<file path="config.mk">
export PLATFORM = ihp-sg13g2
export DESIGN_NAME = ir_decode_stage
export DESIGN_NICKNAME = d
export VERILOG_FILES = /design/src/rtl/ir_decode_pkg.sv /design/src/rtl/ir_decode_stage_queue.sv /design/src/rtl/ir_decode_stage.sv
export SDC_FILE = /design/constraint.sdc
export NUM_CORES = 1
export LEC_CHECK = 0
export BUFFER_PORTS_ARGS = -buffer_cell sg13g2_buf_2
export CAP_MARGIN = 10
export CORE_ASPECT_RATIO = 0.5
export CORE_MARGIN = 20
export CORE_UTILIZATION = 45
export CTS_CLUSTER_DIAMETER = 120
export DETAILED_ROUTE_END_ITERATION = 16
export GPL_TIMING_DRIVEN = 0
export PLACE_DENSITY = 0.73
export SLEW_MARGIN = 5
export SYNTH_ARGS = -nofsm -noshare
export SYNTH_HDL_FRONTEND = slang
export SYNTH_SLANG_ARGS = --single-unit
export TNS_END_PERCENT = 5
</file>
<file path="constraint.sdc">
create_clock -name clk -period 1.3 [get_ports clk]
set_input_delay 0.195 -clock clk [delete_from_list [all_inputs] [get_ports clk]]
set_output_delay 0.195 -clock clk [all_outputs]
set_load 0.05 [all_outputs]
</file>
<file path="src/rtl/ir_decode_pkg.sv">
// ir_decode_pkg
// Shared definitions for the registered instruction decode stage: opcode and
// ALU function field encodings, the bit positions of the one-hot ALU select,
// the decoded-record struct that travels through the output queue, and the
// pure decode function that turns a 16-bit instruction into that record.
package ir_decode_pkg;

    localparam logic [3:0] OP_ALU  = 4'b0101;
    localparam logic [3:0] OP_ADDI = 4'b1100;
    localparam logic [3:0] OP_ADD  = 4'b1110;

    localparam logic [3:0] FN_NOT = 4'b0000;
    localparam logic [3:0] FN_SUB = 4'b1000;
    localparam logic [3:0] FN_FAS = 4'b0100;
    localparam logic [3:0] FN_AND = 4'b0010;
    localparam logic [3:0] FN_OR  = 4'b0001;
    localparam logic [3:0] FN_XOR = 4'b0011;

    localparam int SEL_SUB = 0;
    localparam int SEL_FAS = 1;
    localparam int SEL_AND = 2;
    localparam int SEL_OR  = 3;
    localparam int SEL_XOR = 4;
    localparam int SEL_NOT = 5;
    localparam int SEL_W   = 6;

    // The immediate is stored as the raw 8-bit field; the top sign-extends it
    // to the configured output width so the struct stays parameter-free.
    typedef struct packed {
        logic [SEL_W-1:0] sel;
        logic             is_add;
        logic             is_addi;
        logic             illegal;
        logic [3:0]       rd;
        logic [3:0]       rs;
        logic [7:0]       imm;
    } dec_t;

    // Exactly one of {sel != 0, is_add, is_addi, illegal} ends up set.
    // Register and immediate fields are extracted for every instruction.
    function automatic dec_t decode(input logic [15:0] ir);
        dec_t d;
        d         = '0;
        d.rd      = ir[11:8];
        d.rs      = ir[7:4];
        d.imm     = ir[7:0];
        case (ir[15:12])
            OP_ALU: begin
                case (ir[3:0])
                    FN_NOT:  d.sel[SEL_NOT] = 1'b1;
                    FN_SUB:  d.sel[SEL_SUB] = 1'b1;
                    FN_FAS:  d.sel[SEL_FAS] = 1'b1;
                    FN_AND:  d.sel[SEL_AND] = 1'b1;
                    FN_OR:   d.sel[SEL_OR]  = 1'b1;
                    FN_XOR:  d.sel[SEL_XOR] = 1'b1;
                    default: d.illegal      = 1'b1;
                endcase
            end
            OP_ADDI: d.is_addi = 1'b1;
            OP_ADD:  d.is_add  = 1'b1;
            default: d.illegal = 1'b1;
        endcase
        return d;
    endfunction

endpackage

</file>
<file path="src/rtl/ir_decode_stage_queue.sv">
// dec_queue
// DEPTH-entry synchronous FIFO of decoded records (dec_t).
// Ports:
//   clk, rst_n  - clock, asynchronous active-low reset
//   flush       - empties the queue next cycle; same-cycle push/pop ignored
//   push, wr_data - write request and record (ignored when full)
//   pop         - consume head (ignored when empty)
//   rd_data     - head record (undefined when empty)
//   count, full, empty - occupancy status, all from registered state
module dec_queue
    import ir_decode_pkg::*;
#(
    parameter int DEPTH = 2
) (
    input  logic                       clk,
    input  logic                       rst_n,
    input  logic                       flush,
    input  logic                       push,
    input  dec_t                       wr_data,
    input  logic                       pop,
    output dec_t                       rd_data,
    output logic [$clog2(DEPTH):0]     count,
    output logic                       full,
    output logic                       empty
);

    localparam int              AW       = $clog2(DEPTH);
    localparam logic [AW:0]     FULL_CNT = (AW+1)'(DEPTH);

    logic [AW-1:0] wr_ptr;
    logic [AW-1:0] rd_ptr;
    logic [AW:0]   count_q;
    dec_t          mem [DEPTH];
    logic          do_push;
    logic          do_pop;

    assign full    = (count_q == FULL_CNT);
    assign empty   = (count_q == '0);
    assign count   = count_q;
    assign do_push = push & ~full;
    assign do_pop  = pop & ~empty;
    assign rd_data = mem[rd_ptr];

    // Pointer and occupancy bookkeeping. DEPTH is a power of two, so the
    // pointers wrap naturally. Flush outranks any same-cycle push or pop.
    always_ff @(posedge clk or negedge rst_n) begin
        if (!rst_n) begin
            wr_ptr  <= '0;
            rd_ptr  <= '0;
            count_q <= '0;
        end else if (flush) begin
            wr_ptr  <= '0;
            rd_ptr  <= '0;
            count_q <= '0;
        end else begin
            if (do_push) begin
                wr_ptr <= wr_ptr + AW'(1);
            end
            if (do_pop) begin
                rd_ptr <= rd_ptr + AW'(1);
            end
            case ({do_push, do_pop})
                2'b10:   count_q <= count_q + (AW+1)'(1);
                2'b01:   count_q <= count_q - (AW+1)'(1);
                default: count_q <= count_q;
            endcase
        end
    end

    // Storage needs no reset: a slot is only ever read after being written,
    // and the stage zeroes its outputs whenever the queue is empty.
    always_ff @(posedge clk) begin
        if (do_push && !flush) begin
            mem[wr_ptr] <= wr_data;
        end
    end

endmodule

</file>
<file path="src/rtl/ir_decode_stage.sv">
// ir_decode_stage
// Registered decode stage between fetch and execute. Instructions arrive over
// a valid/ready handshake, are decoded combinationally and the decoded record
// is buffered in a DEPTH-entry queue; execute sees only the queue head.
// Ports:
//   clk, rst_n          - clock, asynchronous active-low reset
//   flush               - drop all queued entries and the same-cycle input
//   in_valid/in_ready   - fetch handshake, in_ir is the instruction word
//   out_valid/out_ready - execute handshake for the head entry
//   out_sel             - one-hot {not,xor,or,and,fas,sub}
//   out_is_add, out_is_addi, out_illegal - head classification
//   out_rd, out_rs      - ir[11:8], ir[7:4] of the head
//   out_imm             - ir[7:0] of the head, sign-extended to DW
//   dec_cnt             - wrapping count of accepted legal instructions
module ir_decode_stage
    import ir_decode_pkg::*;
#(
    parameter int IW    = 16,
    parameter int DW    = 16,
    parameter int DEPTH = 2,
    parameter int CNT_W = 16
) (
    input  logic             clk,
    input  logic             rst_n,
    input  logic             flush,
    input  logic             in_valid,
    output logic             in_ready,
    input  logic [IW-1:0]    in_ir,
    output logic             out_valid,
    input  logic             out_ready,
    output logic [5:0]       out_sel,
    output logic             out_is_add,
    output logic             out_is_addi,
    output logic             out_illegal,
    output logic [3:0]       out_rd,
    output logic [3:0]       out_rs,
    output logic [DW-1:0]    out_imm,
    output logic [CNT_W-1:0] dec_cnt
);

    dec_t                   in_dec;
    dec_t                   head;
    logic                   push;
    logic                   pop;
    logic                   q_full;
    logic                   q_empty;
    logic [$clog2(DEPTH):0] q_count;
    logic                   unused_bits;

    // Only the low 16 instruction bits carry fields; occupancy is derived
    // from full/empty instead of the raw count.
    assign unused_bits = ^{in_ir, q_count};

    assign in_dec    = decode(in_ir[15:0]);
    assign in_ready  = ~q_full;
    assign out_valid = ~q_empty;
    assign push      = in_valid & in_ready;
    assign pop       = out_valid & out_ready;

    dec_queue #(
        .DEPTH (DEPTH)
    ) u_queue (
        .clk     (clk),
        .rst_n   (rst_n),
        .flush   (flush),
        .push    (push),
        .wr_data (in_dec),
        .pop     (pop),
        .rd_data (head),
        .count   (q_count),
        .full    (q_full),
        .empty   (q_empty)
    );

    // Counts accepted legal instructions; an input arriving together with a
    // flush is discarded and therefore not counted.
    always_ff @(posedge clk or negedge rst_n) begin
        if (!rst_n) begin
            dec_cnt <= '0;
        end else if (push && !flush && !in_dec.illegal) begin
            dec_cnt <= dec_cnt + CNT_W'(1);
        end
    end

    // Head payload is forced to zero whenever there is no valid entry, which
    // also makes every output drop to zero the moment reset is asserted.
    always_comb begin
        out_sel     = '0;
        out_is_add  = 1'b0;
        out_is_addi = 1'b0;
        out_illegal = 1'b0;
        out_rd      = '0;
        out_rs      = '0;
        out_imm     = '0;
        if (out_valid) begin
            out_sel     = head.sel;
            out_is_add  = head.is_add;
            out_is_addi = head.is_addi;
            out_illegal = head.illegal;
            out_rd      = head.rd;
            out_rs      = head.rs;
            out_imm     = DW'($signed(head.imm));
        end
    end

endmodule
</file>
Word-level counts from Yosys, hierarchy flattened
Memories as Yosys holds them, arrays and structs flattened.
Index checks and enable logic that the tools add are counted.
Operators by class
  multipliers: 0
  divide/modulo/power cells: 0
  equality and inequality tests: 11
  mux-type cells: 26
  $add $sub $neg: 5
  bitwise gates (word level): 6
  shift operators: 0
  reduce and logical (&&, ||, !) cells: 12
  order comparisons: 0
Operator list (number)
  $mux 1: 18
  $add 16x1->16 const B: 1
  $mux 16: 1
  $eq 4x4->1 const B: 3
  $mux 6: 2
  $eq 4x2->1 const B: 2
  $eq 4x3->1 const B: 2
  $mux 4: 2
  $reduce_or 6->1: 1
  $and 1x1->1: 4
  $eq 2x2->1 const B: 2
  $eq 4x1->1 const B: 1
  $logic_not 4->1: 1
  $pmux 2 s2: 1
  $reduce_bool 2->1: 2
  $logic_and 1x1->1: 3
  $reduce_bool 3->1: 1
  $add 1x1->1 const B: 2
  $add 2x1->2 const B: 1
  $eq 2x1->1 const B: 1
  $logic_not 1->1: 2
  $logic_not 2->1: 1
  $mux 2: 1
  $not 1->1: 2
  3 further kinds: 3
Word-level totals
  latch bits: 0
  word-level logic and storage cells: 65
  register bits after elaboration: 20
  memory bits (writable): 50
  memories kept: 1
  ROM bits: 0
  bits of input ports: 21
  output and inout bits: 51
Memory list
  u_queue.mem: depth 2, bits a word 25, read ports 1, clocked after Yosys merged registers in 0, wr ports 1, line ir_decode_stage_queue.sv:33  | dec_t mem [DEPTH];

Longest topological paths before layout
  depth after elaboration: 7
  mapped depth: 6
  gate-level depth less buffers: 6

Modules after synthesis
A second synthesis with hierarchy kept.
Second synthesis, totals
  cells, all modules: 292
  area, all modules: 6292.3 um2
By module, submodules not included
  dec_queue: area an instance 4354.5 um2, instances 1, sequential area each 2645.4 um2, cells each 162
  ir_decode_stage: area an instance 1937.8 um2, instances 1, sequential area each 783.8 um2, cells each 130

Least setup slack after synthesis
Ideal clock, no wire load.
  path type: flip-flop to output port
  start point: register u_queue.rd_ptr
  end point: output port out_imm[10]
  setup slack: -0.147 ns
  path buffers: 3
  required time: 1.105 ns
  cell stages (with the launch flop): 6
  arrival time: 1.252 ns
  cell sequence: dfrbpq_1 -> buf_1 -> buf_1 -> nand2_1 -> a21oi_1 -> buf_1
On the way
  longest elaborated chain between the ends: 2
RTL lines
  from (decl): line ir_decode_stage_queue.sv:31  | logic [AW-1:0] rd_ptr;
  from (signal assigned): line ir_decode_stage_queue.sv:60  | rd_ptr <= rd_ptr + AW'(1);
  $mem_v2 2x25
  $mux 16: line ir_decode_stage.sv:95  | if (out_valid) begin
  to (decl): line ir_decode_stage.sv:37  | output logic [DW-1:0] out_imm,
Every way passes these cells.

Worst setup path in the final report
Same ends and word-level chain as after synthesis.

==> summary.txt <==
Status
  – Run status: finished, violations left
  – Failing checks: max-fanout violations

STA
  – Pins over their fanout limit: 1
  – Slew margin rel.: 84.3%
  – Final Hold Fails: 0
  – Fin. max-slew vios: 0
  – Slew @ Worst Pin: 0.394 ns
  – Final Skew: 0.00765 ns
  – Hold slack: 0.0663 ns
  – Unrepaired setup endpoints after global routing: yes
  – Post-route clock period utilization: 99.8%
  – Max Clk Rate: 771 MHz
  – Final setup vio count: 0
  – Fin crit period: 1.30 ns

Worst setup path
  – Most Frequent Cell on Critical Path: buf_8
  – Worst Path Required: 1.11 ns
  – Arr. time, crit path: 1.10 ns
  – Crit Path Class: flip-flop to primary output
  – Worst path cell trace: buf_8, nand2b_1, a21oi_2, buf_8, buf_2, buf_8
  – CP top delay family: buffers and inverters
  – Crit path buf inv count: 4
  – Crit-path max FO: 8
  – Slowest Stage Delay on Critical Path: 0.23 ns
  – Reg-to-reg slack, setup: 0.04 ns
  – Worst Setup End Kind: primary output
  – Critical-path top delay cell: dfrbpq_2
  – Startpoint Class: flip-flop

Routing
  – Routed length on Metal2: 6230 um
  – TritonRoute pass-1 iters: 4
  – Drt wl/cell: 25.8 um
  – Metal3 WL post-DR: 5320 um
  – Routed wire length: 11,900 um
  – Iteration-0 DRC count of the detailed router: 132
  – Vias: 2,477
  – WL Metal4: 322 um
  – Vias per cell: 5.38
  – Detailed-route DRC error count: 0
  – Detail Route Antenna Nets: 0

Flow run
  – Max-Cap Viols: 0

Clock network
  – Clock sinks: 62
  – CTS buffer count: 17
  – Root Driver: buf_8
  – Post-CTS Hold Fix Bufs: 0
  – H-tree Lvls: 4
  – Clock Latency Late Sink: 0.29 ns
  – CTS tree: built
  – Clock Tree Buf Depth: 2
  – Clock-pin slew on the worst setup and hold paths: 0.03 ns

Power
  – Worst vdd ir: 15.3 mV
  – Internal: 5.18 mW
  – Power Density: 823 nW/um2
  – Net Switching: 1.31 mW
  – Leak pwr: 324 nW
  – Clock power frac: 39.1%
  – Sw Ratio: 20.1%
  – Combinational Power Share: 14.2%
  – Seq pwr share: 46.6%

Synth
  – Synth warnings: 1
  – Syn Area/Cell: 17.8 um2
  – Gate Count Post-Synth: 310
  – #FFs+latches synth: 62
  – Sequential share of the synthesized area: 55.0%
  – Post-synthesis cell type count: 28
  – Netlist Area Pre-Place: 5520 um2
  – Dominant synthesized flop cell: dfrbpq_1

Layout
  – Final #Nets: 481
  – Share of layout cells above drive strength 1: 30.2%
  – Most frequent cells in the layout: buf_2 (65), dfrbpq_1 (59), nand2_1 (49)
  – Commonest non-fill, non-tap cell in the layout: buf_2
  – Design area: 7890 um2
  – ANT cells: 0
  – Post-route insts no fill: 460
  – Synthesis-to-finish area growth: 42.8%

Global routing
  – Gr usage total: 6.70%
  – Number of global-route vias before repair: 2,607
  – First-pass GRT wire length: 17,300 um
  – Initial antenna violation count: 0
  – Largest net degree at the start of global routing: 17
  – Grt total ovfl: 0

Placed design
  – HPWL after DPL: 8620 um
  – Final GP Congestion: 0.533
  – Placed insts: 437
  – Area after detailed placement: 6580 um2
  – Port bufs: 71

Worst hold path
  – Hold Crit Class: input pin to flip-flop

Floorplanning
  – Die area: 23,300 um2
  – Tapcells: 0
  – Initial core utilization: 46.7%
  – Die height: 118 um
  – CORE AREA: 11,800 um2
  – Rows: 20
  – I/O Pins: 72
  – Die Wd: 197 um
synthesized netlist by cell type, drive strengths merged, types with 2 or more instances:
master / count / area share, %
dfrbpq: 62 / 55
nand2: 50 / 6.6
nand2b: 27 / 4.4
a21oi: 26 / 4.3
buf: 26 / 3.6
mux2: 24 / 7.9
o21ai: 20 / 3.3
xnor2: 11 / 2.9
nor2: 10 / 1.3
inv: 9 / 0.89
xor2: 7 / 1.8
nand3: 6 / 0.99
nor2b: 6 / 1.1
nor3: 6 / 1.1
nor4: 5 / 1.8
and3: 4 / 0.92
nand4: 4 / 0.79
and2: 2 / 0.33
registers in the layout (all words and copies together) (netlist names):
signal          flops
u_queue.count       2
dec_cnt            16
u_queue.rd_ptr      1
u_queue.mem        42
u_queue.wr_ptr      1
metrics by stage:
| step | total power, mW | setup WS [ns] | utilization (%) | setup TNS, ns |
|---|---|---|---|---|
| 5_1_grt | 6.68 | -0.0424 | 66.7 | -0.369 |
| 6_report | 6.49 | 0.00266 | 66.7 | 0 |
| 4_1_cts | 6.38 | -0.0367 | 63.7 | -0.369 |
| 3_3_place_gp | 3.74 | -0.0432 | 54.7 | -0.427 |
| 2_1_floorplan | 3.53 | -0.0197 | - | -0.0591 |
| 3_5_place_dp | 3.79 | -0.129 | 55.6 | -1.89 |
cell families (layout without fill, tap and decap cells):
logic type | count (synthesis) | after routing | synth area share, %
mux | 24 | 24 | 7.88
other cells | 1 | 42 | 0.131
compound gates | 48 | 48 | 8.02
simple gates | 122 | 122 | 19.7
xor+xnor | 18 | 18 | 4.73
buf+inv | 35 | 144 | 4.50
flops | 62 | 62 | 55.0
per-layer routing:
| layer | vias to the layer above | track usage (%) | share of wire, % |
|---|---|---|---|
| Metal1 | 1342 | - | - |
| Metal2 | 1089 | 16.3 | 52 |
| Metal3 | 46 | 11.1 | 45 |
| Metal4 | 0 | 0.0586 | 2.7 |
| Metal5 | - | 0 | 0 |
worst paths after layout:
| path | cells after the start | startpoint | end |
|---|---|---|---|
| setup / recovery | 6 | u_queue.rd_ptr | out_imm[10] |
| hold / removal | 2 | flush | u_queue.count[1] |
| setup reg to reg | 5 | u_queue.count[1] | u_queue.mem[0][12] |
| hold reg to reg | 1 | dec_cnt[15] | dec_cnt[15] |
| max in group asynchronous | 3 | rst_n | dec_cnt[0] |
| min in group asynchronous | 2 | rst_n | u_queue.count[0] |
area by class of cell:
type                    instances  area (um2)
clock buffers                  17         749
repair buffers                 91        1140
plain buffers                  25         318
fillers                       517        3940
tie cells                      42         305
flip-flops and latches         62        3040
inverters                       9        49.0
multi-input cells             212        2280
clock inverters                 2        10.9
worst reg2reg max path: stages (launching register included):
cell	delay (ns)
dfrbpq_2	0.20
nor2b_2	0.11
nor3_2	0.26
buf_1	0.19
buf_2	0.19
mux2_1	0.20
timing repair:
item / CTS / global route
pin swaps: 1 / 6
setup buffers: 0 / 5
resized for setup: 47 / 50
setup endpoints to repair: 53 / 41
power groups by stage:
| stage | sequential (mW) | clock, mW | combinational (mW) |
|---|---|---|---|
| final | 3.02 | 2.54 | 0.924 |
| after global routing | 3.04 | 2.65 | 0.987 |
| after CTS | 3.02 | 2.56 | 0.798 |
| after detailed placement | 3.03 | 0 | 0.751 |
| after global placement | 3.03 | 0 | 0.719 |
| after floorplan | 3.05 | 0 | 0.481 |
No activity file was read; power rests on OpenSTA's default activity.
